--- src/rtl/timer555_pkg.sv ---
// timer555_pkg: shared states, result record and default sizes for timer555 capture logic
package timer555_pkg;
  localparam int CNT_W_DEF = 24;
  localparam int TIMEOUT_DEF = 2**20;
  typedef enum logic [1:0] {IDLE, HIGH, LOW} cap_state_t;
  typedef struct packed {
    logic [CNT_W_DEF-1:0] high;
    logic [CNT_W_DEF-1:0] low;
    logic [CNT_W_DEF-1:0] period;
    logic                 sat;
  } cap_result_t;
endpackage

--- src/rtl/pulse_sync.sv ---
// pulse_sync: synchronizes an async level and emits registered one-cycle rise/fall strobes
module pulse_sync #(
  parameter int SYNC_STAGES = 2
) (
  input  logic clk,
  input  logic rst,
  input  logic pulse_in,
  output logic level,
  output logic rise,
  output logic fall
);
  logic [SYNC_STAGES-1:0] sync_q, sync_d;
  logic lvl_q, lvl_d, rise_q, rise_d, fall_q, fall_d;
  always_comb begin
    sync_d = {sync_q[SYNC_STAGES-2:0], pulse_in};
    lvl_d  = sync_q[SYNC_STAGES-1];
    rise_d = lvl_d & ~lvl_q;
    fall_d = ~lvl_d & lvl_q;
  end
  always_ff @(posedge clk) begin
    if (rst) begin
      sync_q <= '0;
      lvl_q  <= 1'b0;
      rise_q <= 1'b0;
      fall_q <= 1'b0;
    end else begin
      sync_q <= sync_d;
      lvl_q  <= lvl_d;
      rise_q <= rise_d;
      fall_q <= fall_d;
    end
  end
  assign level = lvl_q;
  assign rise  = rise_q;
  assign fall  = fall_q;
endmodule

--- src/rtl/timer555_capture.sv ---
// timer555_capture: measures high/low/period of the timer555 output in clock counts
module timer555_capture
  import timer555_pkg::*;
#(
  parameter int CNT_W       = CNT_W_DEF,
  parameter int SYNC_STAGES = 2,
  parameter int TIMEOUT     = TIMEOUT_DEF
) (
  input  logic             clk,
  input  logic             rst,
  input  logic             en,
  input  logic             pulse_in,
  input  logic             res_ready,
  output logic             res_valid,
  output logic [CNT_W-1:0] high_cycles,
  output logic [CNT_W-1:0] low_cycles,
  output logic [CNT_W-1:0] period_cycles,
  output logic             sat,
  output logic             overrun,
  output logic             stuck
);
  localparam int TW = $clog2(TIMEOUT + 1);
  localparam logic [CNT_W-1:0] MAX = '1;
  cap_state_t state_q, state_d;
  logic [CNT_W-1:0] hi_q, hi_d, lo_q, lo_d, rhi_q, rhi_d, rlo_q, rlo_d, rper_q, rper_d;
  logic [TW-1:0] tmr_q, tmr_d;
  logic msat_q, msat_d, rsat_q, rsat_d, vld_q, vld_d, ovr_q, ovr_d, stuck_q, stuck_d;
  logic lvl, rise, fall, edge_hit, tmo, done, load;
  logic [CNT_W:0] sum;

  pulse_sync #(.SYNC_STAGES(SYNC_STAGES)) u_sync (
    .clk(clk), .rst(rst), .pulse_in(pulse_in), .level(lvl), .rise(rise), .fall(fall)
  );

  // The edge timer stands in for the phase counter so a narrow CNT_W cannot hide a timeout
  always_comb begin
    sum      = {1'b0, hi_q} + {1'b0, lo_q};
    edge_hit = rise | (fall & (state_q == HIGH));
    tmo      = en & ~edge_hit & (tmr_q == TW'(TIMEOUT));
    done     = en & rise & (state_q == LOW);
    load     = done & (~vld_q | res_ready);
    state_d  = state_q;
    hi_d     = hi_q;
    lo_d     = lo_q;
    msat_d   = msat_q;
    if (!en) begin
      state_d = IDLE;
      hi_d    = '0;
      lo_d    = '0;
      msat_d  = 1'b0;
    end else if (rise) begin
      state_d = HIGH;
      hi_d    = CNT_W'(1);
      lo_d    = '0;
      msat_d  = 1'b0;
    end else if (tmo) begin
      state_d = IDLE;
    end else if (state_q == HIGH && fall) begin
      state_d = LOW;
      lo_d    = CNT_W'(1);
    end else if (state_q == HIGH && lvl) begin
      hi_d   = (hi_q == MAX) ? hi_q : hi_q + 1'b1;
      msat_d = msat_q | (hi_q == MAX);
    end else if (state_q == LOW && !lvl) begin
      lo_d   = (lo_q == MAX) ? lo_q : lo_q + 1'b1;
      msat_d = msat_q | (lo_q == MAX);
    end
    tmr_d   = !en ? '0 : edge_hit ? TW'(1) : (tmr_q == TW'(TIMEOUT)) ? tmr_q : tmr_q + TW'(1);
    stuck_d = rise ? 1'b0 : tmo ? 1'b1 : stuck_q;
    rhi_d   = load ? hi_q : rhi_q;
    rlo_d   = load ? lo_q : rlo_q;
    rper_d  = load ? (sum[CNT_W] ? MAX : sum[CNT_W-1:0]) : rper_q;
    rsat_d  = load ? (msat_q | sum[CNT_W]) : rsat_q;
    vld_d   = load | (vld_q & ~res_ready);
    ovr_d   = (done & vld_q & ~res_ready) | (ovr_q & ~(vld_q & res_ready));
  end

  always_ff @(posedge clk) begin
    if (rst) begin
      state_q <= IDLE;
      hi_q    <= '0;
      lo_q    <= '0;
      msat_q  <= 1'b0;
      tmr_q   <= '0;
      stuck_q <= 1'b0;
      rhi_q   <= '0;
      rlo_q   <= '0;
      rper_q  <= '0;
      rsat_q  <= 1'b0;
      vld_q   <= 1'b0;
      ovr_q   <= 1'b0;
    end else begin
      state_q <= state_d;
      hi_q    <= hi_d;
      lo_q    <= lo_d;
      msat_q  <= msat_d;
      tmr_q   <= tmr_d;
      stuck_q <= stuck_d;
      rhi_q   <= rhi_d;
      rlo_q   <= rlo_d;
      rper_q  <= rper_d;
      rsat_q  <= rsat_d;
      vld_q   <= vld_d;
      ovr_q   <= ovr_d;
    end
  end

  assign res_valid     = vld_q;
  assign high_cycles   = rhi_q;
  assign low_cycles    = rlo_q;
  assign period_cycles = rper_q;
  assign sat           = rsat_q;
  assign overrun       = ovr_q;
  assign stuck         = stuck_q;
endmodule
--- config.mk ---
export PLATFORM = ihp-sg13g2
export DESIGN_NAME = timer555_capture
export DESIGN_NICKNAME = d
export VERILOG_FILES = /design/src/rtl/timer555_pkg.sv /design/src/rtl/pulse_sync.sv /design/src/rtl/timer555_capture.sv
export SDC_FILE = /design/constraint.sdc
export NUM_CORES = 1
export LEC_CHECK = 0
export BUFFER_PORTS_ARGS = -buffer_cell sg13g2_buf_2
export CAP_MARGIN = 15
export CORE_AREA = 20 20 198 201
export DETAILED_ROUTE_END_ITERATION = 7
export DIE_AREA = 0 0 218 221
export PLACE_DENSITY = 0.67
export SLEW_MARGIN = 0
export SYNTH_ARGS = -nofsm -noshare
export SYNTH_HDL_FRONTEND = slang
export SYNTH_SLANG_ARGS = --single-unit
--- constraint.sdc ---
create_clock -name clk -period 4.7 [get_ports clk]
set_clock_uncertainty 0.2 [all_clocks]
set_input_delay 0.47 -clock clk [delete_from_list [all_inputs] [get_ports clk]]
set_output_delay 0.47 -clock clk [all_outputs]
set_load 0.01 [all_outputs]
== Word level (Yosys, flattened, before mapping) ==
Index checks and enable logic that the tools add are counted.
Operators by class
  add/sub/neg operators: 4
  equal/unequal tests: 11
  muxes and demuxes: 17
  bitwise gates (word level): 30
  reduce and logical (&&, ||, !) cells: 17
Operators by type and width (count)
  $mux W24: 5
  $add A24 B1 Y24 const B: 2
  $eq A24 B24 Y1 const B: 2
  $add A24 B24 Y25: 1
  $add A21 B1 Y21 const B: 1
  $eq A21 B21 Y1 const B: 1
  $and A1 B1 Y1: 13
  $mux W1: 12
  $reduce_and A4 Y1: 3
  $not A1 Y1: 10
  $or A1 B1 Y1: 7
  $ne A2 B1 Y1 const B: 3
  $ne A2 B2 Y1 const B: 3
  $reduce_bool A2 Y1: 3
  $reduce_or A3 Y1: 2
  $reduce_or A2 Y1: 2
  $reduce_or A4 Y1: 1
  $logic_and A1 B1 Y1: 3
  $reduce_and A3 Y1: 1
  $reduce_bool A3 Y1: 1
  $eq A2 B1 Y1 const B: 1
  $eq A2 B2 Y1 const B: 1
  $logic_not A1 Y1: 1
Word-level totals
  register bits: 153
  word-level logic and storage cells: 98

== Logic depth before layout (Yosys ltp) ==
Gate-level depths: netlist of the first run.
  depth in word-level cells: 8
  mapped depth: 15

== Cells and area by module ==
A second synthesis of the first run with hierarchy kept.
Unflattened totals
  cell total of the unflattened synthesis: 907
  area total of the unflattened synthesis: 14854.2 sq um
Modules (own cells, without submodules)
  timer555_capture: instances 1, cells an instance 895, area an instance 14547.6 sq um, sequential area each 7250.3 sq um
  pulse_sync: instances 1, cells an instance 12, area an instance 306.6 sq um, sequential area each 244.9 sq um

== Worst setup path after synthesis of the first run ==
OpenSTA, ideal clock, no wires.
  kind: register to register
  start: register hi_q[0]
  end: register rper_q[20] (netlist: period_cycles[20])
  setup time: 0.138 ns
  data arrival time: 1.862 ns
  required time: 4.362 ns
  slack: 2.500 ns
  stages on the path, launching flop included: 14
  path buffers: 3
  clock period less this slack: 2.200 ns
  cell sequence: dfrbpq_1 -> buf_16 -> a22oi_1 -> o21ai_1 -> a22oi_1 -> o21ai_1 -> a221oi_1 -> a221oi_1 -> nor3_2 -> o21ai_1 -> a221oi_1 -> buf_4 -> buf_8 -> a221oi_1
On the way
  longest elaborated chain between the ends: 2
Ends and longest elaborated chain
  start, declared: line timer555_capture.sv:25  | logic [CNT_W-1:0] hi_q, hi_d, lo_q, lo_d, rhi_q, rhi_d, rlo_q, rlo_d, rper_q, rper_d;
  start signal, assigned: line timer555_capture.sv:94  | hi_q <= hi_d;
  $add A24 B24 Y25: line timer555_capture.sv:37  | sum = {1'b0, hi_q} + {1'b0, lo_q};
  $mux W24: line timer555_capture.sv:72  | rper_d = load ? (sum[CNT_W] ? MAX : sum[CNT_W-1:0]) : rper_q;
  end signal, assigned: line timer555_capture.sv:101  | rper_q <= rper_d;
  end, declared: line timer555_capture.sv:25
No other way between the ends.
A chain may end at the register's enable or synchronous reset.

== Worst setup path after layout of the first run ==
  start: register hi_q[1]
  end: register rper_q[3] (netlist: period_cycles[3])
The elaborated chain is that of the path after synthesis.

==> results.sh, run 1 <==
export IMPL_p_per_area_nw_per_um2=185
export IMPL_dr_wl_metal3_um=11700
export IMPL_avgSynthCellArea_um2=16.2
export IMPL_grt_overflow_total=0
export IMPL_min_to="u_sync.fall"
export IMPL_fin_area_um2=17600
export IMPL_metal2_length_um=13200
export IMPL_num_rows=47
export IMPL_drv_slew=0
export IMPL_synth_area_leader_cell="dfrbpq_1"
export IMPL_nNetsFinal=1160
export IMPL_synth_comb_area_leader="simple AND/OR/NAND/NOR gates"
export IMPL_cp_common_cell="a221oi_1"
export IMPL_gp_congestion=0.502
export IMPL_ys_ff_latch=153
export IMPL_layoutNonFillerInstCount=1160
export IMPL_detail_route_wl_per_cell_um=21.9
export IMPL_synth_mux_area_frac=0
export IMPL_critPathTopFamily="compound AO/OA/AOI/OAI gates"
export IMPL_violations="fanout limit"
export IMPL_hold_ws_ns=0.0413
export IMPL_clk_pin_slew_ns=0.03
export IMPL_cp_slowest_cell="a221oi_1"
export IMPL_numCtsBuffers=49
export IMPL_cap_violations=0
export IMPL_clock_path_buffers=3
export IMPL_cts_root_buf="buf_8"
export IMPL_crit_path_cell_trace="a22oi_1 > o21ai_1 > a22oi_1 > o21ai_1 > a221oi_1 > a221oi_1 > nor3_2 > o21ai_1 > a221oi_1 > buf_1 > buf_1 > buf_1 > a221oi_1"
export IMPL_startpoint_type="flip-flop"
export IMPL_timing_fmax_ghz=0.321
export IMPL_crit_required_ns=4.74
export IMPL_fin_crit_sh=0.662
export IMPL_rrSetupSlack_ns=1.59
export IMPL_synth_top_cell_area_share=0.512
export IMPL_drc=0
export IMPL_vias=6272
export IMPL_port_buffers=80
export IMPL_dieArea_um2=48200
export IMPL_post_dp_hpwl_um=19500
export IMPL_die_h_um=221
export IMPL_synth_area_leaders="dfrbpq_1 51%, nand2_1 7.3%, xnor2_1 6.6%"
export IMPL_holdBufCountCts=0
export IMPL_grt_pass1_vias=6512
export IMPL_via_per_inst=5.41
export IMPL_r2r_start="hi_q[1]"
export IMPL_synthCells=903
export IMPL_synth_compound_area_frac=0.104
export IMPL_cell_internal_pwr_mw=2.79
export IMPL_antenna_found_initial=0
export IMPL_grt_pass1_wl_um=40700
export IMPL_cts_tree="done"
export IMPL_period_needed_ns=3.11
export IMPL_tap_cells=0
export IMPL_setup_viol=0
export IMPL_fin_tns_setup_ns=0
export IMPL_clockPowerShare=0.447
export IMPL_sw_frac_of_total=0.146
export IMPL_wl_metal4_um=383
export IMPL_ios=81
export IMPL_rr_endpoint="period_cycles[3]"
export IMPL_endpoint_kind="flip-flop"
export IMPL_dieWidth_um=218
export IMPL_syn_to_final_growth_pct=20.1
export IMPL_ant_nets=0
export IMPL_critPathArrivalTime_ns=3.15
export IMPL_hp_class="reg2reg"
export IMPL_grt_setup_unrepaired="no"
export IMPL_r2r_cells=13
export IMPL_drt_iter0_markers=246
export IMPL_hold_depth=1
export IMPL_clkSinkCount=153
export IMPL_place_area_um2=16000
export IMPL_synth_warnings=1
export IMPL_synth_cell_types=32
export IMPL_h_tree_depth=5
export IMPL_seq_power_share=0.542
export IMPL_mostFrequentLayoutCells="153 x dfrbpq_1, 153 x tiehi, 148 x nand2_1, 92 x nor2_1, 80 x buf_2"
export IMPL_ir_worst_vdd_uv=8310
export IMPL_syn_area_um2=14600
export IMPL_p_leak_nw=947
export IMPL_outcome="finished with violations"
export IMPL_grt_total_usage=0.0720
export IMPL_criticalPathCategory="reg2reg"
export IMPL_drv_fanout=1
export IMPL_ys_seq_area_frac=0.512
export IMPL_grt_max_degree=17
export IMPL_hold_violations=0
export IMPL_tightest_slew_ns=0.334
export IMPL_critical_path_max_stage_delay_ns=0.35
export IMPL_power_frac_comb=0.011
export IMPL_place_inst=1104
export IMPL_coreArea_um2=31600
export IMPL_critPathBufInv=3
export IMPL_antenna_cells=0
export IMPL_wl_um=25400
export IMPL_switching_power_mw=0.476
export IMPL_layout_drive_gt1_share=0.114
export IMPL_cts_resized=0
export IMPL_synth_xor_area_share=0.102
export IMPL_insertion_delay_ns=0.37
export IMPL_worstHoldStart="u_sync.sync_q[1]"
export IMPL_dr_pass1_iters=6
export IMPL_cts_setup_buffers=0
export IMPL_synth_simple_area_share=0.208
export IMPL_max_slew_margin=0.867
export IMPL_cp_max_fo=8
export IMPL_start_util=0.464
## worst max path at each step
stage | startpoint | endpoint | slack (ns) | depth (start not counted)
finish | hi_q[1] | period_cycles[3] | 1.59 | 13
detailed placement | hi_q[1] | period_cycles[3] | 1.55 | 13
CTS | hi_q[1] | period_cycles[3] | 1.53 | 13
floorplan | hi_q[0] | period_cycles[20] | 2.50 | 13
global placement | hi_q[1] | period_cycles[3] | 1.69 | 13
global route | hi_q[1] | period_cycles[3] | 1.22 | 13
## Yosys cell counts, drive strengths merged
cell,n
or3,2
xnor2,67
or4,1
nand4,11
inv,42
nand3,28
and2,16
nand3b,3
nand2b,10
xor2,36
or2,4
tiehi,1
and3,5
nand2,148
o21ai,23
nor2b,23
a21o,4
a21oi,76
buf,90
a22oi,7
nor4,9
nor2,92
dfrbpq,153
a221oi,34
and4,6
nor3,12
## kinds of logic (layout without fill, tap and decap cells)
| family | Yosys count | in the layout |
|---|---|---|
| AOI/OAI and AO/OA | 144 | 144 |
| buffers and inverters | 132 | 237 |
| DFF | 153 | 153 |
| other | 1 | 153 |
| and+or+nand+nor | 370 | 370 |
| xor gates and xnor gates | 103 | 103 |
## power groups by stage
stage / combinational, mW / clock, mW / sequential (mW)
6_report: 0.0346 / 1.46 / 1.77
5_1_grt: 0.0402 / 1.54 / 1.77
4_1_cts: 0.0331 / 1.48 / 1.77
3_5_place_dp: 0.0330 / 0 / 1.78
3_3_place_gp: 0.0330 / 0 / 1.78
2_1_floorplan: 0.0261 / 0 / 1.78
## worst register-to-register path: cells and delay by family (launching register included)
kind,cells,stage delay (ns)
AOI/OAI and AO/OA,9,1.69
and+or+nand+nor,1,0.20
buffers and inverters,3,0.63
DFF,1,0.25
## final cells by class
class                   count  area (um^2)
inverters                  42          229
multi-input cells         617         6060
repair buffers            139         1150
flip-flops and latches    153         7500
clock buffers              49         1500
fillers                  1802        14000
clock inverters             7         38.1
tie cells                 153         1110
## sequential cells by signal, indices dropped and copies added (netlist names)
name / flops
tmr_q: 21
u_sync.level: 1
lo_q: 24
u_sync.fall: 1
high_cycles: 24
period_cycles: 24
msat_q: 1
u_sync.rise: 1
stuck: 1
state_q: 2
res_valid: 1
sat: 1
low_cycles: 24
hi_q: 24
u_sync.sync_q: 2
overrun: 1
## per-stage QoR
step / power, mW / util / worst slack, ns
floorplan: 1.81 / - / 2.50
global placement: 1.82 / 0.509 / 1.69
detailed placement: 1.82 / 0.509 / 1.55
CTS: 3.28 / 0.558 / 1.53
global route: 3.35 / 0.558 / 1.22
finish: 3.26 / 0.558 / 1.59
## routing by layer
layer   track usage  vias to the layer above  part of all wire
Metal5            0                        -                 0
Metal4      0.00139                        0             0.015
Metal3        0.119                       77              0.46
Metal2        0.174                     2751              0.52
Metal1            -                     3444                 -
(Power assumes the default switching activity.)
==> run 2: changes to the inputs <==
==> constraint.sdc (replaced) <==
create_clock -name clk -period 2.9 [get_ports clk]
set_clock_uncertainty 0.2 [all_clocks]
set_input_delay 0.29 -clock clk [delete_from_list [all_inputs] [get_ports clk]]
set_output_delay 0.29 -clock clk [all_outputs]
set_load 0.01 [all_outputs]
==> results.sh, run 2 (synthesized netlist as in run 1, its figures left out) <==
export IMPL_start_util=0.464
export IMPL_r2r_start="hi_q[1]"
export IMPL_cell_internal_pwr_mw=4.52
export IMPL_vias=6315
export IMPL_mostFrequentLayoutCells="153 x dfrbpq_1, 153 x tiehi, 148 x nand2_1, 92 x nor2_1, 84 x buf_2"
export IMPL_dieWidth_um=218
export IMPL_grt_max_degree=17
export IMPL_coreArea_um2=31600
export IMPL_cts_resized=0
export IMPL_dr_pass1_iters=4
export IMPL_cts_tree="done"
export IMPL_drt_iter0_markers=206
export IMPL_switching_power_mw=0.774
export IMPL_r2r_cells=12
export IMPL_drc=0
export IMPL_p_per_area_nw_per_um2=299
export IMPL_period_needed_ns=2.59
export IMPL_clock_path_buffers=3
export IMPL_timing_fmax_ghz=0.386
export IMPL_outcome="finished with violations"
export IMPL_ir_worst_vdd_uv=11800
export IMPL_fin_tns_setup_ns=0
export IMPL_tightest_slew_ns=0.297
export IMPL_gp_congestion=0.501
export IMPL_cts_setup_buffers=0
export IMPL_rrSetupSlack_ns=0.31
export IMPL_grt_pass1_vias=6623
export IMPL_hold_violations=0
export IMPL_critPathArrivalTime_ns=2.62
export IMPL_drv_fanout=1
export IMPL_endpoint_kind="flip-flop"
export IMPL_holdBufCountCts=5
export IMPL_port_buffers=80
export IMPL_criticalPathCategory="reg2reg"
export IMPL_p_leak_nw=949
export IMPL_nNetsFinal=1170
export IMPL_drv_slew=0
export IMPL_cts_root_buf="buf_8"
export IMPL_via_per_inst=5.40
export IMPL_multi_input_area_um2=6060
export IMPL_grt_overflow_total=0
export IMPL_h_tree_depth=5
export IMPL_seq_power_share=0.541
export IMPL_grt_total_usage=0.0735
export IMPL_min_to="u_sync.fall"
export IMPL_antenna_found_initial=0
export IMPL_layoutNonFillerInstCount=1170
export IMPL_cap_violations=0
export IMPL_wl_um=26100
export IMPL_dieArea_um2=48200
export IMPL_grt_pass1_wl_um=41600
export IMPL_max_slew_margin=0.882
export IMPL_tap_cells=0
export IMPL_antenna_cells=0
export IMPL_hp_class="reg2reg"
export IMPL_detail_route_wl_per_cell_um=22.3
export IMPL_post_dp_hpwl_um=20000
export IMPL_startpoint_type="flip-flop"
export IMPL_sw_frac_of_total=0.146
export IMPL_cp_max_fo=8
export IMPL_violations="fanout limit"
export IMPL_num_rows=47
export IMPL_rr_endpoint="period_cycles[19]"
export IMPL_clk_pin_slew_ns=0.03
export IMPL_worstSetupStartpoint="hi_q[1]"
export IMPL_numCtsBuffers=49
export IMPL_insertion_delay_ns=0.37
export IMPL_layout_drive_gt1_share=0.116
export IMPL_ant_nets=0
export IMPL_setup_viol=0
export IMPL_ios=81
export IMPL_syn_to_final_growth_pct=21.0
export IMPL_clkSinkCount=153
export IMPL_die_h_um=221
export IMPL_power_frac_comb=0.011
export IMPL_hold_depth=1
export IMPL_grt_setup_unrepaired="no"
export IMPL_place_inst=1109
export IMPL_regArea_um2=7500
export IMPL_fin_crit_sh=0.893
export IMPL_crit_required_ns=2.93
export IMPL_worstHoldStart="u_sync.sync_q[1]"
export IMPL_final_fill_count=1750
export IMPL_clockPowerShare=0.447
[run 2: cell count changes in the layout (fill, tap and decap cells not counted), sizes merged]
cell	delta
dlygate4sd3	+5
buf	+5
[run 2: worst max-delay path by stage]
stage	end
2_1_floorplan	period_cycles[20]
3_3_place_gp	period_cycles[18]
3_5_place_dp	period_cycles[17]
4_1_cts	period_cycles[1]
5_1_grt	period_cycles[19]
6_report	period_cycles[19]
[run 2: power groups by stage]
stage / Sequential [mW] / Clock (mW) / Combinational, mW
floorplan: 2.89 / 0 / 0.0423
global placement: 2.89 / 0 / 0.0532
detailed placement: 2.89 / 0 / 0.0533
CTS: 2.86 / 2.39 / 0.0566
global route: 2.86 / 2.49 / 0.0695
finish: 2.87 / 2.37 / 0.0600
[run 2: critical path, stage by stage (launching register included)]
cell      delay, ns
dfrbpq_1       0.25
a22oi_1        0.15
o21ai_1        0.14
a22oi_1        0.11
o21ai_1        0.14
a221oi_1       0.27
a221oi_1       0.15
nor3_2         0.20
o21ai_1        0.18
a221oi_1       0.21
buf_1          0.17
buf_1          0.18
a221oi_1       0.10
[run 2: cell type report]
type | instances | share of cell area
clock inverters | 7 | 0.00215
multi-input cells | 617 | 0.342
clock buffers | 49 | 0.0849
flip-flops and latches | 153 | 0.423
inverters | 42 | 0.0129
repair buffers | 149 | 0.0722
tie cells | 153 | 0.0627
[run 2: metal layers]
metal   routed length (um)  vias to the layer above  track usage
Metal1                   -                     3452            -
Metal2               13700                     2799        0.174
Metal4                 340                        0            0
Metal5                   0                        -            0
Metal3               12100                       64        0.126
[run 2: per-stage QoR]
step                      power, mW   util  hold slack [ns]  setup WS (ns)  cell area [um^2]
final                          5.29  0.561           0.0473          0.309             17700
after detailed placement       2.94  0.510           0.0358          0.353             16100
after floorplan                2.93      -           0.0269          0.700             15700
after global routing           5.43  0.561           0.0514         0.0454             17700
after CTS                      5.31  0.561           0.0503          0.343             17700
after global placement         2.94  0.510           0.0360          0.408             16100
==> run 3: changes to the inputs <==
--- a/config.mk
+++ b/config.mk
@@ -7,10 +7,11 @@
 export LEC_CHECK = 0
 export BUFFER_PORTS_ARGS = -buffer_cell sg13g2_buf_2
 export CAP_MARGIN = 15
-export CORE_AREA = 20 20 198 201
+export CORE_AREA = 20 20 179 182
+export CTS_CLUSTER_DIAMETER = 150
 export DETAILED_ROUTE_END_ITERATION = 7
-export DIE_AREA = 0 0 218 221
-export PLACE_DENSITY = 0.67
+export DIE_AREA = 0 0 199 202
+export PLACE_DENSITY = 0.81
 export SLEW_MARGIN = 0
 export SYNTH_ARGS = -nofsm -noshare
 export SYNTH_HDL_FRONTEND = slang
==> results.sh, run 3 (synthesized netlist as in run 1, its figures left out) <==
export IMPL_outcome="finished with violations"
export IMPL_violations="fanout limit"
export IMPL_critPathArrivalTime_ns=2.66
export IMPL_p_leak_nw=564
export IMPL_dieWidth_um=199
export IMPL_ios=81
export IMPL_drt_iter0_markers=261
export IMPL_wl_um=26500
export IMPL_dieArea_um2=40200
export IMPL_r2r_start="hi_q[1]"
export IMPL_hold_ws_ns=0.0486
export IMPL_startpoint_type="flip-flop"
export IMPL_layout_drive_gt1_share=0.115
export IMPL_setup_viol=0
export IMPL_timing_fmax_ghz=0.380
export IMPL_antenna_cells=0
export IMPL_clkSinkCount=153
export IMPL_regArea_um2=7500
export IMPL_post_dp_hpwl_um=19800
export IMPL_criticalPathCategory="reg2reg"
export IMPL_hp_class="reg2reg"
export IMPL_grt_overflow_total=0
export IMPL_start_util=0.582
export IMPL_cp_max_fo=8
export IMPL_antenna_found_initial=0
export IMPL_worstHoldStart="u_sync.sync_q[1]"
export IMPL_crit_required_ns=2.93
export IMPL_hold_violations=0
export IMPL_coreArea_um2=25100
export IMPL_clock_path_buffers=3
export IMPL_insertion_delay_ns=0.37
export IMPL_rr_endpoint="period_cycles[7]"
export IMPL_grt_max_degree=17
export IMPL_detail_route_wl_per_cell_um=22.7
export IMPL_max_slew_margin=0.838
export IMPL_grt_pass1_wl_um=42100
export IMPL_min_to="u_sync.fall"
export IMPL_final_fill_count=1189
export IMPL_num_rows=42
export IMPL_fin_crit_sh=0.906
export IMPL_grt_total_usage=0.0891
export IMPL_multi_input_area_um2=6060
export IMPL_numCtsBuffers=49
export IMPL_mostFrequentLayoutCells="153 x dfrbpq_1, 153 x tiehi, 148 x nand2_1, 92 x nor2_1, 82 x buf_2"
export IMPL_dr_pass1_iters=4
export IMPL_r2r_cells=12
export IMPL_port_buffers=80
export IMPL_endpoint_kind="flip-flop"
export IMPL_cts_tree="done"
export IMPL_cts_root_buf="buf_8"
export IMPL_die_h_um=202
export IMPL_p_per_area_nw_per_um2=299
export IMPL_syn_to_final_growth_pct=20.8
export IMPL_drc=0
export IMPL_tightest_slew_ns=0.406
export IMPL_fin_tns_setup_ns=0
export IMPL_drv_fanout=1
export IMPL_ir_worst_vdd_uv=2570
export IMPL_drv_slew=0
export IMPL_tap_cells=0
export IMPL_clk_pin_slew_ns=0.03
export IMPL_cap_violations=0
export IMPL_period_needed_ns=2.63
export IMPL_grt_setup_unrepaired="no"
export IMPL_gp_congestion=0.514
export IMPL_grt_pass1_vias=6661
export IMPL_vias=6471
export IMPL_hold_depth=1
export IMPL_via_per_inst=5.54
export IMPL_ant_nets=0
export IMPL_rrSetupSlack_ns=0.27
export IMPL_h_tree_depth=5
export IMPL_nNetsFinal=1167
[run 3: cell types whose count changed in the layout (fill, tap and decap cells not counted)]
cell and change:
buf_1 -1, buf_2 -2
[run 3: layout make-up]
| class | instances | share of cell area |
|---|---|---|
| clock buffers | 49 | 0.0850 |
| repair buffers | 146 | 0.0709 |
| flip-flops and latches | 153 | 0.424 |
| multi-input cells | 617 | 0.343 |
| inverters | 42 | 0.0129 |
| clock inverters | 7 | 0.00215 |
| tie cells | 153 | 0.0628 |
[run 3: report_power, final]
part | internal (mW) | switching [mW] | total [mW]
sequential | 2.86 | 0.00232 | 2.87
combinational | 0.0123 | 0.0479 | 0.0603
clock | 1.64 | 0.724 | 2.37
total | 4.52 | 0.774 | 5.29
[run 3: worst max-delay path by stage]
| stage | startpoint | to | slack, ns | cells past startpoint |
|---|---|---|---|---|
| finish | hi_q[1] | period_cycles[7] | 0.27 | 12 |
| global route | lo_q[8] | period_cycles[8] | 0.05 | 12 |
| CTS | hi_q[1] | period_cycles[7] | 0.17 | 12 |
| detailed placement | hi_q[1] | period_cycles[1] | 0.27 | 12 |
| global placement | hi_q[1] | period_cycles[4] | 0.37 | 12 |
| floorplan | hi_q[0] | period_cycles[20] | 0.70 | 13 |
[run 3: repair_timing]
item | 4_1_cts | 5_1_grt
setup endpoints to repair | 0 | 13
hold endpoints to repair | 8 | 0
gates resized for setup | 0 | 0
hold buffers | 5 | 0
setup buffers | 0 | 1
[run 3: routing by layer]
metal / track usage / wire length (um) / vias to the layer above
Metal5: 0 / 0 / -
Metal4: 0.000653 / 792 / 0
Metal3: 0.145 / 12000 / 157
Metal2: 0.218 / 13700 / 2857
Metal1: - / - / 3457
[run 3: stage by stage]
stage                     setup WS (ns)  std cells  total power, mW  cell area [um^2]   util
after floorplan                   0.700       1055             2.93             15700      -
after global placement            0.371       1105             2.94             16100  0.639
after detailed placement          0.269       1105             2.94             16100  0.639
after CTS                         0.170       1166             5.30             17700  0.703
after global routing             0.0530       1167             5.41             17700  0.703
final                             0.272       1167             5.29             17700  0.703
[run 3: worst max-delay path, stage by stage (launching register included)]
cell      delay (ns)
dfrbpq_1        0.23
a22oi_1         0.14
o21ai_1         0.14
a22oi_1         0.11
o21ai_1         0.13
a221oi_1        0.27
a221oi_1        0.15
nor3_2          0.23
o21ai_1         0.14
a221oi_1        0.23
buf_2           0.20
buf_1           0.20
a221oi_1        0.12
